==> config.mk <==
export PLATFORM = ihp-sg13g2
export DESIGN_NAME = match_ctrl_flat
export DESIGN_NICKNAME = d
export VERILOG_FILES = /design/src/rtl/match_ctrl_pkg.sv /design/src/rtl/match_ctrl_if.sv /design/src/rtl/match_ctrl_frame_timer.sv /design/src/rtl/match_ctrl.sv /design/src/flat_wrapper.sv
export SDC_FILE = /design/constraint.sdc
export NUM_CORES = 1
export LEC_CHECK = 0
export ABC_AREA = 1
export BUFFER_PORTS_ARGS = -buffer_cell sg13g2_buf_4
export CORE_MARGIN = 22
export CORE_UTILIZATION = 45
export DETAILED_ROUTE_END_ITERATION = 8
export PLACE_DENSITY = 0.68
export SLEW_MARGIN = 20
export SYNTH_ARGS = -nofsm -noshare
export SYNTH_HDL_FRONTEND = slang
export SYNTH_SLANG_ARGS = --single-unit
==> constraint.sdc <==
create_clock -name clk -period 2.7 [get_ports clk]
set_input_delay 0.27 -clock clk [delete_from_list [all_inputs] [get_ports clk]]
set_output_delay 0.27 -clock clk [all_outputs]
set_load 0.05 [all_outputs]
==> src/rtl/match_ctrl_pkg.sv <==
// Shared types and constants for the match controller and its frame timer.
package match_pkg;

    localparam int SCORE_W = 4;
    localparam int CNT_W   = 8;

    typedef enum logic [2:0] {
        IDLE      = 3'd0,
        SERVE     = 3'd1,
        PLAY      = 3'd2,
        PAUSE     = 3'd3,
        POINT     = 3'd4,
        RESYNC    = 3'd5,
        MATCH_END = 3'd6
    } state_e;

    localparam logic [1:0] P_NONE = 2'd0;
    localparam logic [1:0] P1     = 2'd1;
    localparam logic [1:0] P2     = 2'd2;

    function automatic logic [SCORE_W-1:0] sat_inc(input logic [SCORE_W-1:0] v);
        return (&v) ? v : v + SCORE_W'(1);
    endfunction

endpackage

==> src/rtl/match_ctrl_if.sv <==
// Bundle between match controller, physics engine, buttons and HUD.
interface match_ctrl_if;
    import match_pkg::*;

    logic               frame_tick;
    logic               start_btn;
    logic               pause_btn;
    logic               game_over;
    logic [1:0]         winner;
    logic               phys_en;
    logic [SCORE_W-1:0] p1_score;
    logic [SCORE_W-1:0] p2_score;
    logic [2:0]         match_state;
    logic [1:0]         match_winner;
    logic [CNT_W-1:0]   countdown;
    logic               point_pulse;
    logic [1:0]         last_point;

    modport slave (
        input  frame_tick, start_btn, pause_btn, game_over, winner,
        output phys_en, p1_score, p2_score, match_state, match_winner,
               countdown, point_pulse, last_point
    );

    modport master (
        output frame_tick, start_btn, pause_btn, game_over, winner,
        input  phys_en, p1_score, p2_score, match_state, match_winner,
               countdown, point_pulse, last_point
    );

endinterface

==> src/rtl/match_ctrl_frame_timer.sv <==
// Loadable frame down-counter; expire flags the tick that takes it from 1 to 0.
module frame_timer
    import match_pkg::*;
(
    input  logic             clk,
    input  logic             rst_n,
    input  logic             load,
    input  logic [CNT_W-1:0] load_val,
    input  logic             tick,
    output logic [CNT_W-1:0] count,
    output logic             expire
);

    always_ff @(posedge clk or negedge rst_n) begin
        if (!rst_n)
            count <= '0;
        else if (load)
            count <= load_val;
        else if (tick && count != '0)
            count <= count - CNT_W'(1);
    end

    assign expire = tick && !load && (count == CNT_W'(1));

endmodule

==> src/rtl/match_ctrl.sv <==
// Match sequencer: scoring, serve/point countdowns and gating of the physics frame enable.
//   state     | meaning
//   IDLE      | waiting for start
//   SERVE     | serve countdown, physics frozen
//   PLAY      | rally running, ticks passed to physics
//   PAUSE     | player pause
//   POINT     | post-point freeze countdown
//   RESYNC    | pass one tick so physics re-centres and drops game_over
//   MATCH_END | winner shown, scores held
module match_ctrl
    import match_pkg::*;
#(
    parameter int WIN_SCORE    = 7,
    parameter int POINT_FRAMES = 90,
    parameter int SERVE_FRAMES = 120
) (
    input logic         clk,
    input logic         rst_n,
    match_ctrl_if.slave bus
);

    state_e             state, state_d;
    logic               start_q, pause_q, go_q;
    logic               start_rise, pause_rise, go_rise;
    logic               clear_scores, clear_meta, award, set_mw;
    logic               load, timer_tick, expire, phys_en_d;
    logic [CNT_W-1:0]   load_val, count;
    logic               phys_en, point_pulse;
    logic [SCORE_W-1:0] p1_score, p2_score;
    logic [1:0]         last_point, match_winner;
    logic               reached_win;

    assign start_rise  = bus.start_btn & ~start_q;
    assign pause_rise  = bus.pause_btn & ~pause_q;
    assign go_rise     = bus.game_over & ~go_q;
    assign reached_win = (p1_score >= SCORE_W'(WIN_SCORE)) || (p2_score >= SCORE_W'(WIN_SCORE));

    frame_timer u_timer (
        .clk      (clk),
        .rst_n    (rst_n),
        .load     (load),
        .load_val (load_val),
        .tick     (timer_tick),
        .count    (count),
        .expire   (expire)
    );

    always_ff @(posedge clk or negedge rst_n) begin
        if (!rst_n)
            state <= IDLE;
        else
            state <= state_d;
    end

    // Button edges are decoded before the tick; a tick that coincides with a
    // state change is not forwarded to physics.
    always_comb begin
        state_d      = state;
        clear_scores = 1'b0;
        clear_meta   = 1'b0;
        award        = 1'b0;
        set_mw       = 1'b0;
        load         = 1'b0;
        load_val     = CNT_W'(SERVE_FRAMES);
        timer_tick   = 1'b0;
        phys_en_d    = 1'b0;
        case (state)
            IDLE: begin
                if (start_rise) begin
                    clear_scores = 1'b1;
                    clear_meta   = 1'b1;
                    load         = 1'b1;
                    state_d      = SERVE;
                end
            end
            SERVE: begin
                timer_tick = bus.frame_tick;
                if (expire)
                    state_d = PLAY;
            end
            PLAY: begin
                if (go_rise && (bus.winner == P1 || bus.winner == P2)) begin
                    award    = 1'b1;
                    load     = 1'b1;
                    load_val = CNT_W'(POINT_FRAMES);
                    state_d  = POINT;
                end else if (pause_rise) begin
                    state_d = PAUSE;
                end else begin
                    phys_en_d = bus.frame_tick;
                end
            end
            PAUSE: begin
                if (start_rise) begin
                    clear_scores = 1'b1;
                    state_d      = IDLE;
                end else if (pause_rise) begin
                    state_d = PLAY;
                end
            end
            POINT: begin
                timer_tick = bus.frame_tick;
                if (expire) begin
                    if (reached_win) begin
                        set_mw  = 1'b1;
                        state_d = MATCH_END;
                    end else begin
                        state_d = RESYNC;
                    end
                end
            end
            RESYNC: begin
                if (bus.frame_tick) begin
                    phys_en_d = 1'b1;
                    load      = 1'b1;
                    state_d   = SERVE;
                end
            end
            MATCH_END: begin
                if (start_rise) begin
                    clear_scores = 1'b1;
                    clear_meta   = 1'b1;
                    state_d      = RESYNC;
                end
            end
            default: state_d = IDLE;
        endcase
    end

    always_ff @(posedge clk or negedge rst_n) begin
        if (!rst_n) begin
            start_q      <= 1'b0;
            pause_q      <= 1'b0;
            go_q         <= 1'b0;
            phys_en      <= 1'b0;
            point_pulse  <= 1'b0;
            p1_score     <= '0;
            p2_score     <= '0;
            last_point   <= P_NONE;
            match_winner <= P_NONE;
        end else begin
            start_q     <= bus.start_btn;
            pause_q     <= bus.pause_btn;
            go_q        <= bus.game_over;
            phys_en     <= phys_en_d;
            point_pulse <= award;
            if (clear_scores) begin
                p1_score <= '0;
                p2_score <= '0;
            end else if (award) begin
                if (bus.winner == P1)
                    p1_score <= sat_inc(p1_score);
                else
                    p2_score <= sat_inc(p2_score);
            end
            if (clear_meta) begin
                last_point   <= P_NONE;
                match_winner <= P_NONE;
            end else begin
                if (award)
                    last_point <= bus.winner;
                if (set_mw)
                    match_winner <= last_point;
            end
        end
    end

    assign bus.phys_en      = phys_en;
    assign bus.p1_score     = p1_score;
    assign bus.p2_score     = p2_score;
    assign bus.match_state  = state;
    assign bus.match_winner = match_winner;
    assign bus.countdown    = count;
    assign bus.point_pulse  = point_pulse;
    assign bus.last_point   = last_point;

endmodule

==> src/flat_wrapper.sv <==
// flat-port wrapper written by rule: the top's interface ports become plain ports
module match_ctrl_flat import match_pkg::*;
#(
    parameter int WIN_SCORE    = 7,
    parameter int POINT_FRAMES = 90,
    parameter int SERVE_FRAMES = 120
)
  (clk, rst_n, bus_frame_tick, bus_start_btn, bus_pause_btn, bus_game_over, bus_winner, bus_phys_en, bus_p1_score, bus_p2_score, bus_match_state, bus_match_winner, bus_countdown, bus_point_pulse, bus_last_point);
  match_ctrl_if bus_i ();
  input logic clk;
  input logic rst_n;
  input wire logic [$bits(bus_i.frame_tick)-1:0] bus_frame_tick;
  input wire logic [$bits(bus_i.start_btn)-1:0] bus_start_btn;
  input wire logic [$bits(bus_i.pause_btn)-1:0] bus_pause_btn;
  input wire logic [$bits(bus_i.game_over)-1:0] bus_game_over;
  input wire logic [$bits(bus_i.winner)-1:0] bus_winner;
  output wire logic [$bits(bus_i.phys_en)-1:0] bus_phys_en;
  output wire logic [$bits(bus_i.p1_score)-1:0] bus_p1_score;
  output wire logic [$bits(bus_i.p2_score)-1:0] bus_p2_score;
  output wire logic [$bits(bus_i.match_state)-1:0] bus_match_state;
  output wire logic [$bits(bus_i.match_winner)-1:0] bus_match_winner;
  output wire logic [$bits(bus_i.countdown)-1:0] bus_countdown;
  output wire logic [$bits(bus_i.point_pulse)-1:0] bus_point_pulse;
  output wire logic [$bits(bus_i.last_point)-1:0] bus_last_point;
  assign bus_i.frame_tick = bus_frame_tick;
  assign bus_i.start_btn = bus_start_btn;
  assign bus_i.pause_btn = bus_pause_btn;
  assign bus_i.game_over = bus_game_over;
  assign bus_i.winner = bus_winner;
  assign bus_phys_en = bus_i.phys_en;
  assign bus_p1_score = bus_i.p1_score;
  assign bus_p2_score = bus_i.p2_score;
  assign bus_match_state = bus_i.match_state;
  assign bus_match_winner = bus_i.match_winner;
  assign bus_countdown = bus_i.countdown;
  assign bus_point_pulse = bus_i.point_pulse;
  assign bus_last_point = bus_i.last_point;
  match_ctrl #(.WIN_SCORE(WIN_SCORE), .POINT_FRAMES(POINT_FRAMES), .SERVE_FRAMES(SERVE_FRAMES)) u_core (.clk(clk), .rst_n(rst_n), .bus(bus_i));
endmodule
* Word level (Yosys, flattened, before mapping)
Cells that the tools add are included.
** Word-level totals
- Register bits after elaboration :: 28
- Input port bits :: 8
- Word-level logic and storage cells :: 104
** Operators by class
- Add/subtract/negate cells :: 3
- Order comparisons :: 2
- Equality and inequality tests :: 19
- Multiplexer cells :: 41
- Bitwise gates (word level) :: 6
- Reductions and logical operators :: 22
** Operators with widths (count)
- 4-bit 2-to-1 mux :: 8
- 3-bit 2-to-1 mux :: 9
- 8-bit 2-to-1 mux :: 3
- 3-bit one-hot mux with 7 select lines :: 1
- 2-bit by 1-bit != test with 1-bit output (second input constant) :: 7
- 1-bit 2-to-1 mux :: 12
- 2-bit 2-to-1 mux :: 5
- 2-bit nonzero test :: 5
- 3-bit equality test (second input constant) :: 3
- 4-bit by 1-bit adder with 4-bit output (second input constant) :: 2
- 8-bit by 1-bit equality test with 1-bit output (second input constant) :: 1
- 4-bit by 3-bit greater-or-equal comparator with 1-bit output (second input constant) :: 2
- 4-bit AND reduction :: 2
- 8-bit nonzero test :: 1
- 8-bit by 1-bit subtractor with 8-bit output (second input constant) :: 1
- 7-bit AND reduction :: 1
- 3-bit by 2-bit equality test with 1-bit output (second input constant) :: 2
- 6-bit 2-to-1 mux :: 1
- 3-bit by 1-bit != test with 1-bit output (second input constant) :: 2
- 3-bit AND reduction :: 2
- 1-bit logical AND :: 4
- 2-bit OR reduction :: 2
- 1-bit AND :: 3
- 3-bit by 1-bit equality test with 1-bit output (second input constant) :: 1
- 10 further kinds :: 13

* Depth between registers and ports, before layout
Gate-level depths: netlist of run 1.
- Word-level depth :: 12
- Mapped depth :: 10
- Depth with buffers taken out :: 10

* By module
A second synthesis of run 1 with hierarchy kept.
** Second synthesis, totals
- Cell total of the unflattened synthesis :: 223
- Area, all modules :: 3040.9 um^2
** By module, submodules not included
- match_ctrl :: instances 1, cells each 149, area each 2066.6 um^2, sequential area each 979.8 um^2
- frame_timer :: instances 1, cells each 74, area each 974.3 um^2, sequential area each 391.9 um^2

* Worst setup path after synthesis of run 1
Ideal clock, no wire load.
- Path type :: reg2reg
- Start :: register u_core.state[2] (netlist: u_core.bus.match_state[2])
- End :: register u_core.u_timer.count[5]
- Data arrival time :: 1.065 ns
- Path slack :: 1.515 ns
- Stages on the path, launching flop included :: 10
- Cell sequence :: dfrbpq_1 > nand2_2 > nor2_2 > o21ai_1 > nor2_2 > inv_4 > nand2_2 > inv_2 > nand2_1 > nand2_1
** On the way
- Longest elaborated chain between the ends :: 5
- Elaborated cells between the ends (all ways) :: 12
- Those cells by class :: eq/ne: 4; mux: 4; reduce/logical: 4
** Ends and longest elaborated chain
- start: declaration :: RTL line match_ctrl.sv:22 : state_e state, state_d;
- start signal: assignment :: RTL line match_ctrl.sv:52 : state <= state_d;
- 3-bit by 1-bit equality test with 1-bit output or 3-bit equality test (tied branches) :: RTL line match_ctrl.sv:67 : case (state)
- 2-bit OR reduction (no line)
- 1-bit 2-to-1 mux :: RTL line match_ctrl.sv:67
- 1-bit logical AND :: RTL line match_ctrl_frame_timer.sv:19 : else if (tick && count != '0)
- 2-bit nonzero test (no line)
- end signal: assignment :: RTL line match_ctrl_frame_timer.sv:18 : count <= load_val;
- end signal: assignment :: RTL line match_ctrl_frame_timer.sv:20 : count <= count - CNT_W'(1);
- end: declaration :: RTL line match_ctrl_frame_timer.sv:10 : output logic [CNT_W-1:0] count,
Parallel ways exist; a longest one is shown, timed or not.
A chain may end at the register's enable or synchronous reset.

* Worst setup path after layout of run 1
- Start :: register u_core.state[0] (netlist: u_core.bus.match_state[0])
- End :: register u_core.u_timer.count[5]
Same word-level chain as after synthesis.

==> impl_results.md, run 1 <==
* Worst path slowest cell: dfrbpq_1
* Drt first pass iters at 4
* Final WL at 4.77 mm
* Status: complete, no violations
* Compound-Gate Fraction of Synth Area at 0.0914
* Synthesized flop and latch total at 28
* Gpl congestion at 0.501
* Reg power frac at 0.513
* Drt drc at 0
* Post-cts gate resize count at 0
* Per-cell routed wire length at 19.9 um
* Switching share of total power at 0.342
* Power, Total at 0.00147 W
* Core area at 5950 um2
* Sw power at 0.000504 W
* Netlist Area Pre-Place at 2820 um2
* DR vias/cell at 5.35
* Syn Inst Count at 198
* Slew @ Worst Pin at 232 ps
* Initial Utilization at 0.474
* Final min period at 1210 ps
* # H-tree levels at 2
* Seq/Total Area, Yosys at 0.486
* Xor/xnor share of the synthesized area at 0.0412
* Total number of vias at 1278
* Layout fillers at 345
* Syn nets at 206
* Area leader, netlist: dfrbpq_1
* Top cell type's share of synthesized area at 0.486
* Netlist cell types at 21
* Simple-gate portion of the synthesized area at 0.315
* Hold crit path type: input pin to flop
* PortBufs at 32
* Crit end category: flop
* Finish-stage setup viols at 0
* Layout area overhead at 19.5%
* # placed instances at 234
* Highest Clock Rate at 828 MHz
* Die Y at 123 um
* GRT Util Overall at 0.0458
* Global-route wire length before repair at 7.91 mm
* Max VDD drop at 5.54 mV
* Pins over their slew limit at 0
* Hold Fails Final Rpt at 0
* Most frequent cells in the layout: nand2_1, buf_4, dfrbpq_1
* RSZ-0062 raised after global routing: no
* Post-cts hold buffer count at 0
* Setup bufs post-CTS at 0
* Fin nets at 249
* Synth area leaders: dfrbpq_1, nand2_1, nor2_1, o21ai_1, a21oi_1
* ANT nets after route at 0
* Sequential cell area at 1370 um2
* Max-slew headroom at 0.908
* TritonCTS clock tree: done
* Largest family of logic cells by synthesized area: simple AND/OR/NAND/NOR gates
* Clk pwr share at 0.101
* Die area at 15200 um2
* Area of the multi-input gates at 1260 um2
* Max incr delay on CP at 230 ps
* CP Launch Type: flop
* Leak pwr at 180 nW
* Clock latency on the worst-skew pair at 190 ps
* CTS Buf Count at 5
* Vias in the first global route at 1346
* Sum Neg Setup Slack at 0 ps
* Clk slew on worst S/H paths at 50 ps
* Die span in x at 123 um
* Final clock skew at 4.05 ps
* Clk sink count at 28
* Cell Count, Final, Fillers Out at 239
* Fin crit share at 0.447
* Mux cell area share after synthesis at 0
* Largest net degree at the start of global routing at 9
* Post-DP HPWL at 3.98 mm
* Worst path required time at 2780 ps
* Max-Cap Viols at 0
* Syn_area_per_cell at 14.2 um2
* Root Driver: buf_4
* Logic gate share of total power at 0.387
* Diodes inserted at 0
* Internal power at 0.000967 W
* PwrDens at 437 nW/um2
* Commonest non-fill, non-tap cell in the layout: nand2_1
* Num rows at 20
* Cells along the critical path: buf_1, nor3_2, nand2_2, inv_2, nor2_1, nand2_2, inv_2, nand2_1, nand2_1
* DRT iter0 DRCs at 61
* Initial antenna violation count at 0
* Synth warn at 1
* Total grt overflow at 0
* Delay-heaviest family, CP: simple AND/OR/NAND/NOR gates
* Clock buffer depth at 2
* CP max FO at 8
* Layout cell share with drive strength beyond 1 at 0.222
* Max-fanout violation count at 0
* CP Buf/Inv Count at 3
* Boundary Pins at 33
* Critical path class: flop to flop
* TAP cells at 0
* Arrival time worst endpoint at 1290 ps
[power by group through the flow]
stage	clock network (W)	registers, W	logic [W]
after global routing	0.000168	0.000764	0.000630
after floorplan	0	0.000890	0.000275
after CTS	0.000154	0.000756	0.000576
after detailed placement	0	0.000764	0.000573
after global placement	0	0.000762	0.000575
final	0.000148	0.000754	0.000569
[metal layers]
layer   track usage  routed length [um]  vias to the layer above
Metal4            0                  25                        0
Metal2        0.117                2580                      541
Metal3       0.0719                2170                       10
Metal5            0                   0                        -
Metal1            -                   -                      727
[final timing paths]
check / slack, ps / cells after the start / to / from
min in group asynchronous: 270 / 1 / u_core.u_timer.count[4] / rst_n
hold / removal: 160 / 1 / u_core.start_q / bus_start_btn
max in group asynchronous: 1960 / 3 / u_core.bus.match_state[1] / rst_n
hold reg to reg: 300 / 2 / u_core.bus.p2_score[2] / u_core.bus.p2_score[2]
setup / recovery: 1490 / 9 / u_core.u_timer.count[5] / u_core.bus.match_state[0]
setup reg to reg: 1490 / 9 / u_core.u_timer.count[5] / u_core.bus.match_state[0]
[layout make-up]
cell class	count	share of cell area
multi-input cells	143	0.374
repair buffers	37	0.149
clock buffers	5	0.0215
inverters	26	0.0485
flip-flops and latches	28	0.407
[stage by stage]
step,hold WS [ps],cell area [um2],util,worst slack [ps]
after floorplan,302,2820,-,1520
after global placement,292,3300,0.554,1480
after detailed placement,293,3300,0.554,1460
after CTS,155,3370,0.566,1500
after global routing,144,3370,0.566,1370
final,162,3370,0.566,1490
[synth_stat cells (all sizes together)]
cell type and count:
a21oi 13, xor2 4, a21o 1, nand2b 7
dfrbpq 28, nor2b 10, o21ai 14, xnor2 4
nand3 12, buf 1, nand2 45, nor2 27
nand3b 1, inv 26, nor3 5
[logic make-up after synthesis]
family / count (synthesis)
and+or+nand+nor: 107
xor gates and xnor gates: 8
buffers and inverters: 27
DFF: 28
AOI/OAI and AO/OA: 28
[registers in the layout, summed over array words and instances (netlist names)]
register,flops
u_core.bus.phys_en,1
u_core.pause_q,1
u_core.go_q,1
u_core.u_timer.count,8
u_core.bus.match_winner,2
u_core.start_q,1
u_core.bus.match_state,3
u_core.bus.p1_score,4
u_core.bus.last_point,2
u_core.bus.point_pulse,1
u_core.bus.p2_score,4
[worst register-to-register path: cells and delay by family (launching register included)]
kind / cells / stage delay [ps]
and+or+nand+nor: 6 / 570
buffers and inverters: 3 / 300
DFF: 1 / 230
Power figures use the tool's default switching activity.
==> inputs of run 2 (changes only) <==
PLACE_DENSITY = 0.71   (was 0.68)
clock period = 1 ns   (was 2.7 ns; I/O delays follow)
==> impl_results.md, run 2 (synthesized netlist as in run 1, its figures left out) <==
* Power, Total at 0.00443 W
* Max reg flops at 8
* Layout cell share with drive strength beyond 1 at 0.339
* Slew @ Worst Pin at 225 ps
* Design area at 3950 um2
* Sequential cell area at 1390 um2
* Arrival time worst endpoint at 1100 ps
* Finish-stage setup viols at 5
* Hold crit path type: input pin to flop
* Initial Utilization at 0.474
* Crit end category: flop
* DR vias/cell at 5.15
* Final clock skew at 6.98 ps
* Root Driver: buf_4
* Clock buffer depth at 2
* Worst path required time at 1080 ps
* Max-fanout violation count at 0
* Post-DP HPWL at 4.47 mm
* RSZ-0062 raised after global routing: yes
* Clk sink count at 28
* Total grt overflow at 0
* Pins over their slew limit at 0
* Drt first pass iters at 4
* Gpl congestion at 0.492
* Commonest non-fill, non-tap cell in the layout: buf_1
* PwrDens at 1120 nW/um2
* Most frequent cells in the layout: buf_1, buf_4, nand2_1
* Final min period at 1020 ps
* Max-Cap Viols at 0
* Clk pwr share at 0.102
* Sum Neg Setup Slack at -55.0 ps
* Num rows at 20
* Drt drc at 0
* Metal2 WL at 3.20 mm
* Die Y at 123 um
* Total number of vias at 1520
* Fin crit share at 1.02
* Hold Fails Final Rpt at 0
* GRT Util Overall at 0.0528
* Area of the multi-input gates at 1380 um2
* CTS Buf Count at 5
* Max-slew headroom at 0.910
* Core area at 5950 um2
* Largest register by flop count: u_core.u_timer.count
* Violated checks: setup timing
* DRT iter0 DRCs at 53
* Per-cell routed wire length at 19.2 um
* Diodes inserted at 0
* Reg power frac at 0.462
* Clock latency on the worst-skew pair at 200 ps
* # H-tree levels at 2
* Initial antenna violation count at 0
* Boundary Pins at 33
* CP Launch Type: flop
* Post-placement cell area at 3570 um2
* TritonCTS clock tree: done
* Vias in the first global route at 1538
* Final WL at 5.65 mm
* Largest net degree at the start of global routing at 9
* TAP cells at 0
* Global-route wire length before repair at 9.10 mm
* Metal3 wire len at 2.26 mm
* Switching share of total power at 0.350
* ANT nets after route at 0
* Top flop regs: u_core.u_timer.count x8, u_core.bus.p1_score x4, u_core.bus.p2_score x4
* Layout area overhead at 40.2%
* Sw power at 0.00155 W
* Die area at 15200 um2
* Logic gate share of total power at 0.436
* CP max FO at 7
* Fin nets at 302
* Leak pwr at 148 nW
* Internal power at 0.00288 W
* PortBufs at 32
* Die span in x at 123 um
* Setup ws final at -21.3 ps
* Metal4 wire length at 192 um
* Layout fillers at 320
* Highest Clock Rate at 979 MHz
* Status: complete, but fails checks
* Max VDD drop at 13.5 mV
* Clk slew on worst S/H paths at 50 ps
* Critical path class: flop to flop
==> run 2: cell count changes in the layout (fill, tap and decap cells not counted), moves of 10 or more <==
cell      previous run  this run
buf_1                5        52
dfrbpq_1            28        16
dfrbpq_2             0        12
nand2_1             41        31
nand2_2              4        14
nor2_1              24        14
nor2_2               3        13
==> run 2: critical path: stages, from the launching register on <==
cell and delay [ps]:
dfrbpq_2 220, buf_1 80, nor3_2 120, nand2_2 140, nor2b_2 110, buf_2 110, nand2b_1 70, a21oi_1 50
==> run 2: timing repair <==
| item | 4_1_cts | 5_1_grt |
|---|---|---|
| resized for setup | 3 | 30 |
| pin swaps | 2 | 11 |
| setup buffers | 4 | 13 |
| endpoints found under the hold margin | 3 | 0 |
| hold buffers | 3 | 0 |
| gates cloned | 0 | 0 |
| endpoints found under the setup margin | 10 | 21 |
==> run 2: final timing paths <==
kind | from | endpoint | slack [ps] | depth (start not counted)
hold / removal | bus_winner[1] | u_core.bus.last_point[1] | 80 | 3
setup / recovery | u_core.bus.match_state[2] | u_core.bus.p2_score[0] | -20 | 7
setup reg to reg | u_core.bus.match_state[2] | u_core.bus.p2_score[0] | -20 | 7
max in group asynchronous | rst_n | u_core.u_timer.count[6] | 600 | 2
hold reg to reg | u_core.bus.match_winner[0] | u_core.bus.match_winner[0] | 300 | 2
min in group asynchronous | rst_n | u_core.bus.match_state[2] | 100 | 1
==> run 2: power groups by stage <==
| stage | clock, W | sequential, W | combinational (W) |
|---|---|---|---|
| 6_report | 0.000453 | 0.00205 | 0.00193 |
| 5_1_grt | 0.000522 | 0.00207 | 0.00210 |
| 4_1_cts | 0.000475 | 0.00205 | 0.00180 |
| 3_5_place_dp | 0 | 0.00207 | 0.00176 |
| 3_3_place_gp | 0 | 0.00207 | 0.00174 |
| 2_1_floorplan | 0 | 0.00244 | 0.000740 |
==> run 2: area by class of cell <==
cell class              count  share of cell area
flip-flops and latches     28               0.353
multi-input cells         143               0.348
repair buffers             90               0.234
inverters                  26              0.0418
clock buffers               8              0.0239
==> run 2: per-stage QoR <==
step	hold slack (ps)	worst slack, ps	utilization	instances
floorplan	132	-58.8	-	198
detailed placement	196	-89.1	0.600	268
global route	59.5	-77.7	0.664	295
finish	80.3	-21.3	0.664	295
CTS	73.0	0.807	0.631	283
global placement	196	-50.7	0.600	268
==> run 2: routing by layer <==
layer | part of all wire | vias up | global-route usage
Metal1 | - | 842 | -
Metal2 | 0.57 | 654 | 0.144
Metal3 | 0.40 | 24 | 0.0756
Metal4 | 0.034 | 0 | 0
Metal5 | 0 | - | 0
==> inputs of run 3 (changes only) <==
clock period = 0.9 ns   (was 1 ns; I/O delays follow)
==> impl_results.md, run 3 (synthesized netlist as in run 1, its figures left out) <==
* Initial Utilization at 0.474
* Setup crit end: u_core.u_timer.count[1]
* Largest net degree at the start of global routing at 9
* Critical path class: flop to flop
* Cell Count, Final, Fillers Out at 314
* Switching share of total power at 0.355
* Reg-to-reg endpoint: u_core.u_timer.count[1]
* Reg power frac at 0.440
* RSZ-0062 raised after global routing: yes
* Die Y at 123 um
* Hold crit path type: input pin to flop
* Violated checks: setup timing
* Arrival time worst endpoint at 1100 ps
* Core Util, Final at 0.700
* PortBufs at 32
* Most frequent CP cell: nand2_2
* Layout area overhead at 47.7%
* CTS Buf Count at 5
* Hold Fails Final Rpt at 0
* Final min period at 1020 ps
* Diodes inserted at 0
* Clk sink count at 28
* Max-fanout violation count at 0
* ANT nets after route at 0
* Delay-heaviest family, CP: simple AND/OR/NAND/NOR gates
* Leak pwr at 137 nW
* Total grt overflow at 0
* Vias in the first global route at 1622
* Num rows at 20
* Clk pwr share at 0.100
* Max VDD drop at 9.82 mV
* Global-route wire length before repair at 9.74 mm
* Largest register by flop count: u_core.u_timer.count
* Dpl ws at -108 ps
* Max-Cap Viols at 0
* Top flop regs: u_core.u_timer.count x8, u_core.bus.p1_score x4, u_core.bus.p2_score x4
* DR vias/cell at 5.02
* # H-tree levels at 2
* Die span in x at 123 um
* Crit end category: flop
* Commonest non-fill, non-tap cell in the layout: buf_1
* DRT iter0 DRCs at 48
* Per-cell routed wire length at 19.2 um
* Finish-stage setup viols at 22
* Root Driver: buf_4
* PwrDens at 1230 nW/um2
* Drt drc at 0
* Clock latency on the worst-skew pair at 200 ps
* Final WL at 6.03 mm
* Sw power at 0.00181 W
* GRT Util Overall at 0.0561
* TritonCTS clock tree: done
* Fin crit share at 1.13
* R2R depth at 10
* Critical path startpoint: u_core.bus.match_state[1]
* Gpl congestion at 0.496
* Boundary Pins at 33
* Status: complete, but fails checks
* Internal power at 0.00329 W
* Metal3 wire len at 2.61 mm
* Drt first pass iters at 4
* Slew @ Worst Pin at 242 ps
* Total number of vias at 1576
* Clock buffer depth at 2
* Fin nets at 321
* CP Buf/Inv Count at 3
* Post-DP HPWL at 4.59 mm
* Setup ws final at -119 ps
* Post-placement cell area at 3750 um2
* Top Layer Used: Metal4
* Design area at 4160 um2
* Crit. path cell count at 10
* Initial antenna violation count at 0
* Most frequent cells in the layout: buf_1, buf_4, nand2_2
* Logic gate share of total power at 0.460
* Clk slew on worst S/H paths at 50 ps
* Die area at 15200 um2
* Metal2 WL at 3.32 mm
* Final clock skew at 5.25 ps
* Max reg flops at 8
* Cells along the critical path: inv_4, nand2_2, nor2_2, o21ai_1, nor2_2, inv_4, nand2_2, inv_2, nand2_2, nand2_2
* Highest Clock Rate at 982 MHz
* Max incr delay on CP at 220 ps
* CP Launch Type: flop
* Max-slew headroom at 0.903
* # placed instances at 289
* Worst R2R Setup Slack at -120 ps
* CP max FO at 5
* Worst path required time at 980 ps
* Worst r2r src: u_core.bus.match_state[1]
* Worst hold slack at 89.4 ps
* Layout cell share with drive strength beyond 1 at 0.385
* Pins over their slew limit at 0
* Core area at 5950 um2
* TAP cells at 0
* Worst path slowest cell: dfrbpq_2
* Metal4 wire length at 90 um
==> run 3: worst reg2reg max path: stages (launching register included) <==
cell	delay (ps)
dfrbpq_2	220
inv_4	40
nand2_2	60
nor2_2	40
o21ai_1	170
nor2_2	110
inv_4	50
nand2_2	90
inv_2	60
nand2_2	50
nand2_2	30
==> run 3: worst min path at each step <==
stage,slack [ps],endpoint,start,cells after the start
floorplan,120,u_core.go_q,bus_game_over,0
global placement,190,u_core.start_q,bus_start_btn,1
detailed placement,190,u_core.start_q,bus_start_btn,1
CTS,80,u_core.bus.phys_en,bus_frame_tick,3
global route,90,u_core.bus.phys_en,bus_frame_tick,3
finish,90,u_core.bus.phys_en,bus_frame_tick,3
==> run 3: power groups by stage <==
stage	Clock, W	Sequential (W)	Combinational [W]
4_1_cts	0.000521	0.00225	0.00225
3_5_place_dp	0	0.00227	0.00205
3_3_place_gp	0	0.00226	0.00203
5_1_grt	0.000569	0.00227	0.00256
6_report	0.000508	0.00225	0.00235
2_1_floorplan	0	0.00272	0.000842
==> run 3: routing by layer <==
| metal | track usage | vias up |
|---|---|---|
| Metal3 | 0.0911 | 18 |
| Metal1 | - | 881 |
| Metal4 | 0 | 0 |
| Metal5 | 0 | - |
| Metal2 | 0.139 | 677 |
==> run 3: per-stage QoR <==
| step | setup TNS (ps) | total power [W] |
|---|---|---|
| floorplan | -1940 | 0.00356 |
| global placement | -1230 | 0.00429 |
| detailed placement | -1580 | 0.00432 |
| CTS | -1280 | 0.00501 |
| global route | -3240 | 0.00540 |
| finish | -1730 | 0.00511 |
==> run 3: area by class of cell <==
type	instances	area, um2
repair buffers	109	1070
fillers	315	1790
clock buffers	8	94.3
multi-input cells	143	1430
inverters	26	174
flip-flops and latches	28	1400
==> run 3: timing repair <==
action	4_1_cts	5_1_grt
endpoints found under the setup margin	23	24
pin swaps	18	14
setup buffers	11	6
hold buffers	3	0
resized for setup	32	16
hold endpoints to repair	3	0
